===== config.mk =====
export PLATFORM = ihp-sg13g2
export DESIGN_NAME = axis_rr_arbiter_flat
export DESIGN_NICKNAME = d
export VERILOG_FILES = /design/src/rtl/axis_rr_arbiter_if.sv /design/src/rtl/axis_rr_arbiter.sv /design/src/flat_wrapper.sv
export SDC_FILE = /design/constraint.sdc
export NUM_CORES = 1
export LEC_CHECK = 0
export BUFFER_PORTS_ARGS = -buffer_cell sg13g2_buf_2
export CAP_MARGIN = 15
export CORE_MARGIN = 35
export CORE_UTILIZATION = 50
export CTS_BUF_LIST = sg13g2_buf_4 sg13g2_buf_8 sg13g2_buf_16
export DETAILED_ROUTE_END_ITERATION = 12
export PLACE_DENSITY = 0.79
export SLEW_MARGIN = 25
export SYNTH_ARGS = -nofsm -noshare
export SYNTH_HDL_FRONTEND = slang
export SYNTH_SLANG_ARGS = --single-unit

===== constraint.sdc =====
create_clock -name clock -period 3.7 [get_ports clock]
set_input_delay 0 -clock clock [delete_from_list [all_inputs] [get_ports clock]]
set_output_delay 0 -clock clock [all_outputs]
set_load 0.05 [all_outputs]

===== src/rtl/axis_rr_arbiter_if.sv =====
`default_nettype none
// ============================================================================
// axis_rr_arbiter_if : merged-stream bundle (CHANNELS inputs, one output)
// Rev 1.0
// ============================================================================
interface axis_rr_arbiter_if #(
   parameter int DATA_WIDTH = 8,
   parameter int CHANNELS   = 4,
   parameter int CHAN_WIDTH = 2
);
   logic [CHANNELS*DATA_WIDTH-1:0] idata;
   logic [CHANNELS-1:0]            ivalid;
   logic [CHANNELS-1:0]            ilast;
   logic [CHANNELS-1:0]            iready;
   logic [DATA_WIDTH-1:0]          odata;
   logic                           olast;
   logic [CHAN_WIDTH-1:0]          ochan;
   logic                           ovalid;
   logic                           oready;

   // master: the arbiter; slave: the attached sources and sink
   modport master (
      input  idata, ivalid, ilast, oready,
      output iready, odata, olast, ochan, ovalid
   );
   modport slave (
      output idata, ivalid, ilast, oready,
      input  iready, odata, olast, ochan, ovalid
   );
endinterface
`default_nettype wire


===== src/rtl/axis_rr_arbiter.sv =====
`default_nettype none
// ============================================================================
// axis_rr_arbiter : packet-aware round-robin merge into a registered stream
// Rev 1.0
// ============================================================================
module axis_rr_arbiter #(
   parameter int DATA_WIDTH = 8,
   parameter int CHANNELS   = 4,
   parameter int CHAN_WIDTH = 2
) (
   input wire logic          clock,
   input wire logic          resetn,
   axis_rr_arbiter_if.master bus
);
   typedef enum logic [0:0] {ST_IDLE = 1'b0, ST_LOCKED = 1'b1} state_t;

   state_t                  state_q, state_d;
   logic [CHAN_WIDTH-1:0]   grant_q, grant_d;
   logic [CHAN_WIDTH-1:0]   ptr_q, ptr_d;
   logic                    ovalid_q, ovalid_d;
   logic [DATA_WIDTH-1:0]   odata_q, odata_d;
   logic                    olast_q, olast_d;
   logic [CHAN_WIDTH-1:0]   ochan_q, ochan_d;

   logic [CHAN_WIDTH-1:0]   sel;
   logic [CHAN_WIDTH:0]     sum;
   logic [CHAN_WIDTH-1:0]   cand;
   logic                    have_sel;
   logic                    sel_valid;
   logic                    sel_last;
   logic [DATA_WIDTH-1:0]   sel_data;
   logic                    load;
   logic                    give;
   logic                    accept;
   logic [CHANNELS-1:0]     iready;

   always_comb begin
      state_d  = state_q;
      grant_d  = grant_q;
      ptr_d    = ptr_q;
      ovalid_d = ovalid_q;
      odata_d  = odata_q;
      olast_d  = olast_q;
      ochan_d  = ochan_q;
      sel      = grant_q;
      have_sel = (state_q == ST_LOCKED);
      sum      = '0;
      cand     = '0;

      // Rotating scan from ptr; the sum never exceeds 2*CHANNELS-2 so one subtract wraps it
      if (state_q == ST_IDLE) begin
         for (int i = 0; i < CHANNELS; i++) begin
            sum = {1'b0, ptr_q} + (CHAN_WIDTH+1)'(i);
            if (sum >= (CHAN_WIDTH+1)'(CHANNELS))
               sum = sum - (CHAN_WIDTH+1)'(CHANNELS);
            cand = sum[CHAN_WIDTH-1:0];
            if (!have_sel && bus.ivalid[cand]) begin
               have_sel = 1'b1;
               sel      = cand;
            end
         end
      end

      sel_valid = 1'b0;
      sel_last  = 1'b0;
      sel_data  = '0;
      for (int k = 0; k < CHANNELS; k++) begin
         if (sel == CHAN_WIDTH'(k)) begin
            sel_valid = bus.ivalid[k];
            sel_last  = bus.ilast[k];
            sel_data  = bus.idata[k*DATA_WIDTH +: DATA_WIDTH];
         end
      end

      load   = !ovalid_q || bus.oready;
      // A locked grant keeps ready up even while its source is idle, so no one else sneaks in
      give   = resetn && have_sel && load;
      accept = give && sel_valid;
      for (int k = 0; k < CHANNELS; k++)
         iready[k] = give && (sel == CHAN_WIDTH'(k));

      if (accept) begin
         ovalid_d = 1'b1;
         odata_d  = sel_data;
         olast_d  = sel_last;
         ochan_d  = sel;
         if (sel_last) begin
            state_d = ST_IDLE;
            ptr_d   = (sel == CHAN_WIDTH'(CHANNELS-1)) ? '0 : sel + CHAN_WIDTH'(1);
         end else begin
            state_d = ST_LOCKED;
            grant_d = sel;
         end
      end else if (load) begin
         ovalid_d = 1'b0;
      end
   end

   always_ff @(posedge clock or negedge resetn) begin
      if (!resetn) begin
         state_q  <= ST_IDLE;
         grant_q  <= '0;
         ptr_q    <= '0;
         ovalid_q <= 1'b0;
      end else begin
         state_q  <= state_d;
         grant_q  <= grant_d;
         ptr_q    <= ptr_d;
         ovalid_q <= ovalid_d;
      end
   end

   // Payload is qualified by ovalid, so it carries no reset
   always_ff @(posedge clock) begin
      odata_q <= odata_d;
      olast_q <= olast_d;
      ochan_q <= ochan_d;
   end

   assign bus.iready = iready;
   assign bus.odata  = odata_q;
   assign bus.olast  = olast_q;
   assign bus.ochan  = ochan_q;
   assign bus.ovalid = ovalid_q;

`ifdef FORMAL
   logic r_f_past_valid = 1'b0;
   always @(posedge clock)
      r_f_past_valid <= 1'b1;

   always @(posedge clock) begin
      if (!r_f_past_valid)
         assume (!resetn);
      if (resetn) begin
         assert ($onehot0(iready));
         assert (state_q == ST_IDLE || int'(grant_q) < CHANNELS);
         if (r_f_past_valid && $past(resetn) && $past(ovalid_q && !bus.oready))
            assert (ovalid_q && odata_q == $past(odata_q) &&
                    olast_q == $past(olast_q) && ochan_q == $past(ochan_q));
      end
   end
`endif
endmodule
`default_nettype wire

===== src/flat_wrapper.sv =====
// flat-port wrapper written by rule: the top's interface ports become plain ports
module axis_rr_arbiter_flat 
#(
   parameter int DATA_WIDTH = 8,
   parameter int CHANNELS   = 4,
   parameter int CHAN_WIDTH = 2
)
  (clock, resetn, bus_idata, bus_ivalid, bus_ilast, bus_oready, bus_iready, bus_odata, bus_olast, bus_ochan, bus_ovalid);
  axis_rr_arbiter_if #(.DATA_WIDTH(DATA_WIDTH), .CHANNELS(CHANNELS), .CHAN_WIDTH(CHAN_WIDTH)) bus_i ();
  input wire logic clock;
  input wire logic resetn;
  input wire logic [$bits(bus_i.idata)-1:0] bus_idata;
  input wire logic [$bits(bus_i.ivalid)-1:0] bus_ivalid;
  input wire logic [$bits(bus_i.ilast)-1:0] bus_ilast;
  input wire logic [$bits(bus_i.oready)-1:0] bus_oready;
  output wire logic [$bits(bus_i.iready)-1:0] bus_iready;
  output wire logic [$bits(bus_i.odata)-1:0] bus_odata;
  output wire logic [$bits(bus_i.olast)-1:0] bus_olast;
  output wire logic [$bits(bus_i.ochan)-1:0] bus_ochan;
  output wire logic [$bits(bus_i.ovalid)-1:0] bus_ovalid;
  assign bus_i.idata = bus_idata;
  assign bus_i.ivalid = bus_ivalid;
  assign bus_i.ilast = bus_ilast;
  assign bus_i.oready = bus_oready;
  assign bus_iready = bus_i.iready;
  assign bus_odata = bus_i.odata;
  assign bus_olast = bus_i.olast;
  assign bus_ochan = bus_i.ochan;
  assign bus_ovalid = bus_i.ovalid;
  axis_rr_arbiter #(.DATA_WIDTH(DATA_WIDTH), .CHANNELS(CHANNELS), .CHAN_WIDTH(CHAN_WIDTH)) u_core (.clock(clock), .resetn(resetn), .bus(bus_i));
endmodule

==> Implementation_results.wiki, run 1 <==
{| class="wikitable"
! Metric !! Value
|-
| Result of the run || complete, no violations
|-
| Initial Utilization || 0.535
|-
| Fraction of the mapped netlist area in simple logic gates || 0.259
|-
| Pwr Density || 365 nW/um2
|-
| Setup-violating endpoint count in the final report || 0
|-
| CTS H-Tree Depth || 2
|-
| Post-route core utilization || 0.652
|-
| Well Taps || 0
|-
| Footprint of the flip-flops and latches || 833 um2
|-
| Via count || 1,496
|-
| Dominant synthesized flop cell || sg13g2_dfrbpq_1
|-
| Final estimated routing congestion in global placement || 0.547
|-
| Synth area leaders || sg13g2_dfrbpq_1, sg13g2_mux2_1, sg13g2_a21oi_1
|-
| Chip width || 143 um
|-
| Final worst clock skew || 0.00531 ns
|-
| Core outline area || 4930 um2
|-
| Seq/Total Area, Yosys || 0.316
|-
| Setup Buffers After CTS || 0
|-
| Global-route wire length before repair || 10,400 um
|-
| Yosys top cell area share || 0.316
|-
| Largest net degree at the start of global routing || 9
|-
| Fin nets || 301
|-
| Clock Tree Root || sg13g2_buf_4
|-
| Clock sink count || 17
|-
| Hpwl dp || 6130 um
|-
| Pre-CTS setup slack || 1.58 ns
|-
| Ranking of synthesized cells by instance count || sg13g2_a21oi_1, sg13g2_dfrbpq_1, sg13g2_nand2_1, sg13g2_o21ai_1, sg13g2_mux2_1
|-
| Worst setup margin || 1.53 ns
|-
| Final Hold Vio Count || 0
|-
| Initial antenna violation count || 0
|-
| Number of nets still failing antenna checks after routing || 0
|-
| Endpoint required time on the critical path || 3.77 ns
|-
| Fill cells || 262
|-
| Crit Path Category || register to register
|-
| Cell taking the most area after synthesis || sg13g2_dfrbpq_1
|-
| Critical path startpoint category || register
|-
| Area fraction in compound gates after synthesis || 0.215
|-
| Endpoint arrival time on the critical path || 2.23 ns
|-
| Number of top-level pins || 59
|-
| Total of warnings raised by yosys || 1
|-
| Port-buffer cells || 58
|-
| DR WL Metal3 || 3340 um
|-
| Area of the die || 20,300 um2
|-
| Post-detailed-route via-to-cell ratio || 5.78
|-
| Via count of the first global-routing pass || 1,526
|-
| Share of layout cells above drive strength 1 || 0.266
|-
| Total area of multi-input combinational cells || 1560 um2
|-
| Post-synthesis instance total || 184
|-
| Clock Pin Slew Worst Setup and Hold Paths || 0.04 ns
|-
| Total count of max-transition violations in the final report || 0
|-
| Total routing resource utilization after global routing || 0.0475
|-
| Number of standard-cell rows in the floorplan || 18
|-
| Router iterations before antenna repair || 4
|-
| Instance area at placement || 3130 um2
|-
| Number of instances resized during post-cts repair || 0
|-
| Headroom to the max-slew limit || 0.843
|-
| Layout overhead on the synthesized area || 22.0%
|-
| TritonCTS clock tree || done
|-
| Count of routing violations after the opening detailed-route iteration || 99
|-
| Total routed wire length on the Metal2 layer || 3590 um
|-
| Drt wl/cell || 27.2 um
|-
| CTS max path bufs || 2
|-
| Worst hold margin || 0.0195 ns
|-
| Maximum resistive drop on vdd || 5.86 mV
|-
| Minimum clock period || 2.17 ns
|-
| Unrepaired setup endpoints after global routing || no
|-
| Most numerous cell in the Yosys netlist || sg13g2_a21oi_1
|-
| Antenna diode instance count || 0
|-
| Period utilisation layout || 0.586
|-
| Slew at the pin closest to its max-slew limit || 0.395 ns
|-
| Average footprint of a synthesized cell || 14.3 um2
|-
| Metal4 WL post-DR || 126 um
|-
| Combinational family with the most area after synthesis || simple AND/OR/NAND/NOR gates
|-
| Highest clock rate || 462 MHz
|-
| Min-Delay Path Class || input pin to register
|-
| Number of violations of the max-capacitance limit || 0
|-
| Die Height || 143 um
|-
| Num CTS Buffers || 5
|-
| Maximum fanout along the worst path || 8
|-
| Global-route congestion overflow total || 0
|-
| DRC errors left || 0
|-
| Xor and xnor fraction of the mapped netlist area || 0
|-
| Final Instance Area || 3220 um2
|-
| FF+latch count, synth || 17
|-
| Cell area after synthesis || 2640 um2
|-
| Pins over their fanout limit || 0
|-
| Summed negative setup slack over all endpoints || 0 ns
|-
| Post-detailed-routing wire length || 7060 um
|-
| Count of cell types in the netlist || 28
|-
| Mux share of post-synthesis cell area || 0.118
|-
| Capturing element type of the critical path || register
|-
| LEAKAGE || 125 nW
|-
| Worst skew pair latency || 0.18 ns
|-
| Hold-fix buffers, CTS || 0
|}
## critical path, cell delays in order (launching register included)
cell	delay (ns)
sg13g2_dfrbpq_1	0.24
sg13g2_buf_1	0.19
sg13g2_or2_1	0.12
sg13g2_a21oi_1	0.07
sg13g2_nor4_2	0.16
sg13g2_mux2_1	0.21
sg13g2_a221oi_1	0.36
sg13g2_nor2b_2	0.14
sg13g2_a21oi_2	0.19
sg13g2_buf_1	0.19
sg13g2_mux2_1	0.18
## stage by stage
step | total power, mW | std cells
after global routing | 1.24 | 259
after detailed placement | 1.08 | 251
after floorplan | 0.944 | 194
final | 1.17 | 259
after CTS | 1.18 | 259
after global placement | 1.07 | 251
## layer usage
metal,up-vias,part of all wire,global-route usage
Metal2,672,0.51,0.110
Metal1,791,-,-
Metal3,33,0.47,0.0825
Metal5,-,0,0
Metal4,0,0.018,0
## registers in the layout, indices dropped and copies added (netlist names)
register,count
u_core.bus.odata,8
u_core.ptr_q,2
u_core.state_q,1
u_core.grant_q,2
u_core.bus.olast,1
u_core.bus.ovalid,1
u_core.bus.ochan,2
## cell families after synthesis
kind of cell | after synthesis
mux | 16
compound gates | 54
simple gates | 76
buf+inv | 20
other cells | 1
flops | 17
## cell usage in the layout, fill, tap and decap left out, drive strengths merged
cell type / instances
nand4: 1
nor3: 3
nor2: 11
nor2b: 3
nand3: 6
or2: 7
tiehi: 11
buf: 75
dfrbpq: 17
mux2: 15
nor4: 1
inv: 10
a221oi: 4
and2: 13
nand2b: 10
nand2: 16
mux4: 1
or3: 2
nand3b: 3
a21oi: 23
a21o: 11
o21ai: 16
## power breakdown
group | switching (mW) | internal (mW)
sequential | 0.0416 | 0.373
clock | 0.0433 | 0.0520
combinational | 0.399 | 0.265
total | 0.484 | 0.690
## cell type report
type,instances,share of cell area
sequential,17,0.259
inverter,7,0.0119
timing repair buffer,70,0.191
clock inverter,3,0.00508
multi-input combinational,146,0.486
clock buffer,5,0.0226
tie,11,0.0248
## worst paths after layout
path / from / to / slack, ns / cells after the start
setup / recovery: u_core.ptr_q[1] / u_core.bus.ochan[1] / 1.53 / 10
hold / removal: bus_oready / u_core.bus.ovalid / 0.02 / 3
setup reg to reg: u_core.ptr_q[1] / u_core.bus.ochan[1] / 1.53 / 10
hold reg to reg: u_core.bus.odata[1] / u_core.bus.odata[1] / 0.31 / 1
max in group asynchronous: resetn / u_core.ptr_q[0] / 3.61 / 1
min in group asynchronous: resetn / u_core.bus.ovalid / 0.06 / 1
Power figures use the tool's default switching activity.
==> inputs of run 2 (changes only) <==
==> constraint.sdc (replaced) <==
create_clock -name clock -period 2.24 [get_ports clock]
set_input_delay 0 -clock clock [delete_from_list [all_inputs] [get_ports clock]]
set_output_delay 0 -clock clock [all_outputs]
set_load 0.05 [all_outputs]
==> run 2 against run 1 <==
  * Clock power is 65% higher
  * Total power up 64%
  * Setup slack lost 1.3 ns
  * Largest cell class unchanged
==> Implementation_results.wiki, run 2 (synthesized netlist as in run 1, its figures left out) <==
{| class="wikitable"
! Metric !! Value
|-
| Result of the run || complete, no violations
|-
| Cell repeated most along the worst path || sg13g2_buf_1
|-
| Total power || 1.93 mW (+64%)
|-
| Post-detailed-route via-to-cell ratio || 5.57 (-3.5%)
|-
| Minimum clock period || 2.02 ns (-0.142 ns)
|-
| Global-route wire length before repair || 10,100 um (-3.7%)
|-
| Crit-path cells || buf_1, nand2b_1, a21oi_1, nor4_2, mux2_1, a221oi_1, nor2b_2, a21oi_2, buf_1, a21o_1
|-
| Pins over their fanout limit || 0 (unchanged)
|-
| TritonCTS clock tree || done
|-
| Leading cell type in the layout, fill and taps excluded || sg13g2_buf_2
|-
| Number of nets still failing antenna checks after routing || 0 (unchanged)
|-
| Pre-CTS setup slack || 0.235 ns (-1.35 ns)
|-
| CTS max path bufs || 2 (unchanged)
|-
| Endpoint required time on the critical path || 2.31 ns (-1.46 ns)
|-
| DRC errors left || 0 (unchanged)
|-
| Drt wl/cell || 26.5 um (-2.9%)
|-
| Setup-violating endpoint count in the final report || 0 (unchanged)
|-
| Period utilisation layout || 0.904 (+0.318)
|-
| DR WL Metal3 || 3050 um (-8.6%)
|-
| Fin nets || 303 (+0.66%)
|-
| Router iterations before antenna repair || 4 (unchanged)
|-
| Global-route congestion overflow total || 0 (unchanged)
|-
| Final Instance Area || 3230 um2 (+0.51%)
|-
| Placed cells || 253 (+0.80%)
|-
| Via count || 1,455 (-2.7%)
|-
| Number of instances resized during post-cts repair || 0 (unchanged)
|-
| Slew at the pin closest to its max-slew limit || 0.366 ns (-0.0285 ns)
|-
| Final Hold Vio Count || 0 (unchanged)
|-
| Worst hold margin || 0.0166 ns (-0.00290 ns)
|-
| Largest net degree at the start of global routing || 9 (unchanged)
|-
| Well Taps || 0 (unchanged)
|-
| Via count of the first global-routing pass || 1,453 (-4.8%)
|-
| Instance area at placement || 3140 um2 (+0.52%)
|-
| Commonest cells after routing, fill and taps aside || sg13g2_buf_2, sg13g2_a21oi_1, sg13g2_dfrbpq_1
|-
| Final worst clock skew || 0.00463 ns (-0.000678 ns)
|-
| Maximum fanout along the worst path || 8 (unchanged)
|-
| Area of the die || 20,300 um2 (unchanged)
|-
| Post-detailed-routing wire length || 6910 um (-2.1%)
|-
| Unrepaired setup endpoints after global routing || no
|-
| Summed negative setup slack over all endpoints || 0 ns (unchanged)
|-
| Die Height || 143 um (unchanged)
|-
| Layout overhead on the synthesized area || 22.6%
|-
| Slowest-stage cell, CP || sg13g2_a221oi_1
|-
| Number of standard-cell rows in the floorplan || 18 (unchanged)
|-
| Antenna diode instance count || 0 (unchanged)
|-
| Metal4 WL post-DR || 159 um (+26%)
|-
| Count of routing violations after the opening detailed-route iteration || 119 (+20%)
|-
| Post-route insts no fill || 261 (+0.77%)
|-
| Chip width || 143 um (unchanged)
|-
| Critical path startpoint category || register
|-
| Num CTS Buffers || 5 (unchanged)
|-
| Clock Pin Slew Worst Setup and Hold Paths || 0.04 ns (about the same)
|-
| CTS H-Tree Depth || 2 (unchanged)
|-
| Core outline area || 4930 um2 (unchanged)
|-
| Number of top-level pins || 59 (unchanged)
|-
| Min-Delay Path Class || input pin to register
|-
| Maximum resistive drop on vdd || 5.46 mV (-6.7%)
|-
| Clock Tree Root || sg13g2_buf_4
|-
| Worst setup margin || 0.215 ns (-1.32 ns)
|-
| LEAKAGE || 125 nW (-0.71%)
|-
| Number of violations of the max-capacitance limit || 0 (unchanged)
|-
| Minimum setup slack among reg-to-reg paths || 0.22 ns (-1.32 ns)
|-
| Share of layout cells above drive strength 1 || 0.268 (+0.00179)
|-
| Endpoint arrival time on the critical path || 2.09 ns (-0.14 ns)
|-
| Hold-fix buffers, CTS || 0 (unchanged)
|-
| Post-route core utilization || 0.655 (+0.00331)
|-
| Crit Path Category || register to register
|-
| Initial Utilization || 0.535 (unchanged)
|-
| Port-buffer cells || 58 (unchanged)
|-
| Total count of max-transition violations in the final report || 0 (unchanged)
|-
| Pwr Density || 597 nW/um2 (+63%)
|-
| Total routing resource utilization after global routing || 0.0459 (-0.00163)
|-
| Total routed wire length on the Metal2 layer || 3690 um (+2.9%)
|-
| Final estimated routing congestion in global placement || 0.547 (about the same)
|-
| Headroom to the max-slew limit || 0.854 (+0.0114)
|-
| Worst skew pair latency || 0.19 ns (about the same)
|-
| Hpwl dp || 6040 um (-1.4%)
|-
| Capturing element type of the critical path || register
|-
| Flip-flop count of the largest register, all copies and words added || 8 (unchanged)
|-
| Critical path's largest stage delay || 0.34 ns (-0.02 ns)
|-
| Clock sink count || 17 (unchanged)
|-
| Highest clock rate || 494 MHz (+7.0%)
|-
| Initial antenna violation count || 0 (unchanged)
|-
| Setup Buffers After CTS || 0 (unchanged)
|}
## run 2: cell count changes in the layout (fill, tap and decap cells not counted)
cell          previous run  this run
sg13g2_buf_1            12        13
sg13g2_buf_2            58        59
## run 2: routing by layer
layer,share of wire,GRT usage,up-vias
Metal4,0.023,0,0
Metal3,0.44,0.0769,34
Metal2,0.53,0.110,632
Metal5,0,0,-
Metal1,-,-,789
## run 2: worst paths after layout
path,startpoint,endpoint,cells after the start
min,bus_oready,u_core.bus.ovalid,3
max,u_core.ptr_q[1],u_core.bus.odata[4],10
max reg2reg,u_core.ptr_q[1],u_core.bus.odata[4],10
min in group asynchronous,resetn,u_core.bus.ovalid,1
max in group asynchronous,resetn,u_core.ptr_q[0],1
min reg2reg,u_core.bus.ovalid,u_core.bus.ovalid,2
## run 2: area by class of cell
class,instances,area (um2)
fillers,266,1700
multi-input cells,146,1560
flip-flops and latches,17,833
repair buffers,72,630
tie cells,11,79.8
clock buffers,5,72.6
inverters,7,38.1
clock inverters,3,16.3
## run 2: where the power goes
group	switching [mW]	total (mW)	internal, mW
clock network	0.0712	0.157	0.0858
logic	0.649	1.09	0.443
registers	0.0625	0.679	0.617
## run 2: critical path: cells and delay by family (launching register included)
family,cells,cell delay [ns]
AO/OA/AOI/OAI,4,0.72
buffers and inverters,2,0.37
flip-flops,1,0.22
multiplexers,1,0.21
AND/OR/NAND/NOR,3,0.39
==> inputs of run 3 (changes only) <==
==> constraint.sdc (replaced) <==
create_clock -name clock -period 2.24 [get_ports clock]
set_input_delay 0.112 -clock clock [delete_from_list [all_inputs] [get_ports clock]]
set_output_delay 0.112 -clock clock [all_outputs]
set_load 0.05 [all_outputs]
==> run 3 against run 2 <==
  * Count of clock-buffer cells in the layout unchanged
  * First-iteration DRC count decreased by 35%
  * Die area unchanged
  * Via count increased by 0.89%
  * Cell count increased by 0.38%
  * Clock skew about the same
  * Maximum frequency increased by 4.5%
  * Core utilization increased by 0.11 points
  * Sequential share of layout area about the same
  * Critical path type is now register to output port
  * Combinational power about the same
  * Sequential cell count unchanged
  * Highest routed layer unchanged
==> Implementation_results.wiki, run 3 (synthesized netlist as in run 1, its figures left out) <==
{| class="wikitable"
! Metric !! Value
|-
| Number of violations of the max-capacitance limit || 0 (unchanged)
|-
| Top Layer Used || Metal4
|-
| Endpoint arrival time on the critical path || 1.83 ns (-0.26 ns)
|-
| Post-route insts no fill || 262 (+0.38%)
|-
| Instance area at placement || 3150 um2 (+0.17%)
|-
| Number of nets still failing antenna checks after routing || 0 (unchanged)
|-
| Num CTS Buffers || 5 (unchanged)
|-
| Result of the run || complete, no violations
|-
| Summed negative setup slack over all endpoints || 0 ns (unchanged)
|-
| Endpoint required time on the critical path || 2.13 ns (-0.18 ns)
|-
| Worst setup margin || 0.303 ns (+0.0873 ns)
|-
| Initial Utilization || 0.535 (unchanged)
|-
| Logic gate share of total power || 0.565 (about the same)
|-
| Share of layout cells above drive strength 1 || 0.263 (-0.00484)
|-
| Worst hold margin || 0.124 ns (+0.108 ns)
|-
| Count of routing violations after the opening detailed-route iteration || 77 (-35%)
|-
| Die Height || 143 um (unchanged)
|-
| Kind of cell adding the most delay to the critical path || buffers and inverters
|-
| Final estimated routing congestion in global placement || 0.554 (+1.3%)
|-
| Setup Buffers After CTS || 0 (unchanged)
|-
| Critical path's largest stage delay || 0.24 ns (-0.10 ns)
|-
| Antenna diode instance count || 0 (unchanged)
|-
| Final Hold Vio Count || 0 (unchanged)
|-
| Chip width || 143 um (unchanged)
|-
| Minimum clock period || 1.94 ns (-0.0873 ns)
|-
| Placed cells || 254 (+0.40%)
|-
| Fin nets || 304 (+0.33%)
|-
| Via count of the first global-routing pass || 1,438 (-1.0%)
|-
| Slew at the pin closest to its max-slew limit || 0.379 ns (+0.0126 ns)
|-
| Core outline area || 4930 um2 (unchanged)
|-
| Cell depth of the worst setup path || 10 (unchanged)
|-
| Total count of max-transition violations in the final report || 0 (unchanged)
|-
| R2R cell count || 10 (unchanged)
|-
| Well Taps || 0 (unchanged)
|-
| Worst skew pair latency || 0.19 ns (about the same)
|-
| CTS max path bufs || 2 (unchanged)
|-
| DR WL Metal3 || 3070 um (+0.52%)
|-
| TritonCTS clock tree || done
|-
| Hold-fix buffers, CTS || 0 (unchanged)
|-
| Largest net degree at the start of global routing || 9 (unchanged)
|-
| Switching fraction of total power || 0.407 (+0.000869)
|-
| Post-detailed-routing wire length || 6950 um (+0.55%)
|-
| Maximum fanout along the worst path || 8 (unchanged)
|-
| Layout overhead on the synthesized area || 22.8%
|-
| Start point of the critical path || u_core.ptr_q[1]
|-
| Internal || 1.15 mW (about the same)
|-
| Global-route congestion overflow total || 0 (unchanged)
|-
| Worst path bufs/invs || 3 (+1)
|-
| Final worst clock skew || 0.00496 ns (+0.000324 ns)
|-
| Pins over their fanout limit || 0 (unchanged)
|-
| Area of the die || 20,300 um2 (unchanged)
|-
| Number of instances resized during post-cts repair || 0 (unchanged)
|-
| Headroom to the max-slew limit || 0.849 (-0.00501)
|-
| P_sw || 0.786 mW (+0.42%)
|-
| Fill cells || 262 (-1.5%)
|-
| Critical path startpoint category || register
|-
| Total power || 1.93 mW (+0.21%)
|-
| Initial antenna violation count || 0 (unchanged)
|-
| Startpoint of the lowest-slack register-to-register path || u_core.ptr_q[1]
|-
| LEAKAGE || 124 nW (-0.60%)
|-
| Flip-flop count of the largest register, all copies and words added || 8 (unchanged)
|-
| Commonest cells after routing, fill and taps aside || sg13g2_buf_2, sg13g2_a21oi_1, sg13g2_dfrbpq_1
|-
| Post-detailed-route via-to-cell ratio || 5.60 (+0.51%)
|-
| Number of standard-cell rows in the floorplan || 18 (unchanged)
|-
| Pre-CTS setup slack || 0.313 ns (+0.0780 ns)
|-
| Leading cell type in the layout, fill and taps excluded || sg13g2_buf_2
|-
| Minimum setup slack among reg-to-reg paths || 0.31 ns (+0.09 ns)
|-
| Via count || 1,468 (+0.89%)
|-
| Min-Delay Path Class || input pin to register
|-
| Clock sink count || 17 (unchanged)
|-
| Unrepaired setup endpoints after global routing || no
|-
| Worst Setup EP || bus_iready[0]
|-
| Maximum resistive drop on vdd || 4.47 mV (-18%)
|-
| Number of top-level pins || 59 (unchanged)
|-
| Clock Tree Root || sg13g2_buf_4
|-
| Period utilisation layout || 0.865 (-0.0390)
|-
| Highest clock rate || 516 MHz (+4.5%)
|-
| Global-route wire length before repair || 10,100 um (+0.79%)
|-
| Slowest-stage cell, CP || sg13g2_dfrbpq_1
|-
| Clock Pin Slew Worst Setup and Hold Paths || 0.04 ns (about the same)
|-
| Crit-path cells || buf_1, mux2_1, nor3_2, nor4_2, mux2_1, a221oi_1, buf_1, nand2b_1, nor2_1, buf_2
|-
| Clk network pwr share || 0.083 (+0.002)
|-
| Post-route core utilization || 0.656 (+0.00110)
|-
| Setup-violating endpoint count in the final report || 0 (unchanged)
|-
| Hpwl dp || 5940 um (-1.6%)
|-
| Seq pwr share || 0.352 (about the same)
|-
| Capturing element type of the critical path || output port
|-
| Final Instance Area || 3240 um2 (+0.17%)
|-
| Pwr Density || 597 nW/um2 (about the same)
|-
| CTS H-Tree Depth || 2 (unchanged)
|-
| Metal4 WL post-DR || 75 um (-53%)
|-
| Total routing resource utilization after global routing || 0.0464 (+0.000494)
|-
| Port-buffer cells || 58 (unchanged)
|-
| Router iterations before antenna repair || 4 (unchanged)
|-
| Worst reg2reg endpoint || u_core.bus.odata[0]
|-
| Drt wl/cell || 26.5 um (+0.17%)
|-
| Crit Path Category || register to output port
|-
| DRC errors left || 0 (unchanged)
|-
| Total routed wire length on the Metal2 layer || 3800 um (+2.9%)
|}
==> run 3: layout make-up <==
| class | count | area (um2) | area share |
|---|---|---|---|
| clock buffer | 5 | 72.6 | 0.0224 |
| clock inverter | 3 | 16.3 | 0.00504 |
| inverter | 7 | 38.1 | 0.0118 |
| multi-input combinational | 146 | 1560 | 0.483 |
| sequential | 17 | 833 | 0.257 |
| tie | 11 | 79.8 | 0.0247 |
| timing repair buffer | 73 | 635 | 0.196 |
==> run 3: power groups by stage <==
| stage | combinational (mW) | sequential, mW | clock, mW |
|---|---|---|---|
| 2_1_floorplan | 0.733 | 0.826 | 0 |
| 3_3_place_gp | 1.09 | 0.683 | 0 |
| 3_5_place_dp | 1.09 | 0.686 | 0 |
| 4_1_cts | 1.10 | 0.681 | 0.166 |
| 5_1_grt | 1.18 | 0.691 | 0.179 |
| 6_report | 1.09 | 0.680 | 0.161 |
==> run 3: worst min path at each step <==
stage / startpoint / endpoint / slack [ns] / depth (start not counted)
after global routing: bus_oready / u_core.bus.ovalid / 0.13 / 3
after global placement: u_core.bus.ovalid / u_core.bus.ovalid / 0.29 / 2
after floorplan: resetn / u_core.bus.ovalid / 0.21 / 0
final: bus_oready / u_core.bus.ovalid / 0.12 / 3
after CTS: bus_oready / u_core.bus.ovalid / 0.12 / 3
after detailed placement: u_core.bus.ovalid / u_core.bus.ovalid / 0.30 / 2
==> run 3: worst register-to-register path, delay by kind of cell (launching register included) <==
kind,cells,stage delay (ns)
DFF,1,0.24
and+or+nand+nor,3,0.49
AOI/OAI and AO/OA,3,0.42
buffers and inverters,2,0.32
muxes,2,0.36
==> run 3: per-layer routing <==
metal / GRT usage / up-vias
Metal3: 0.0762 / 22
Metal5: 0 / -
Metal1: - / 794
Metal2: 0.113 / 652
Metal4: 0 / 0
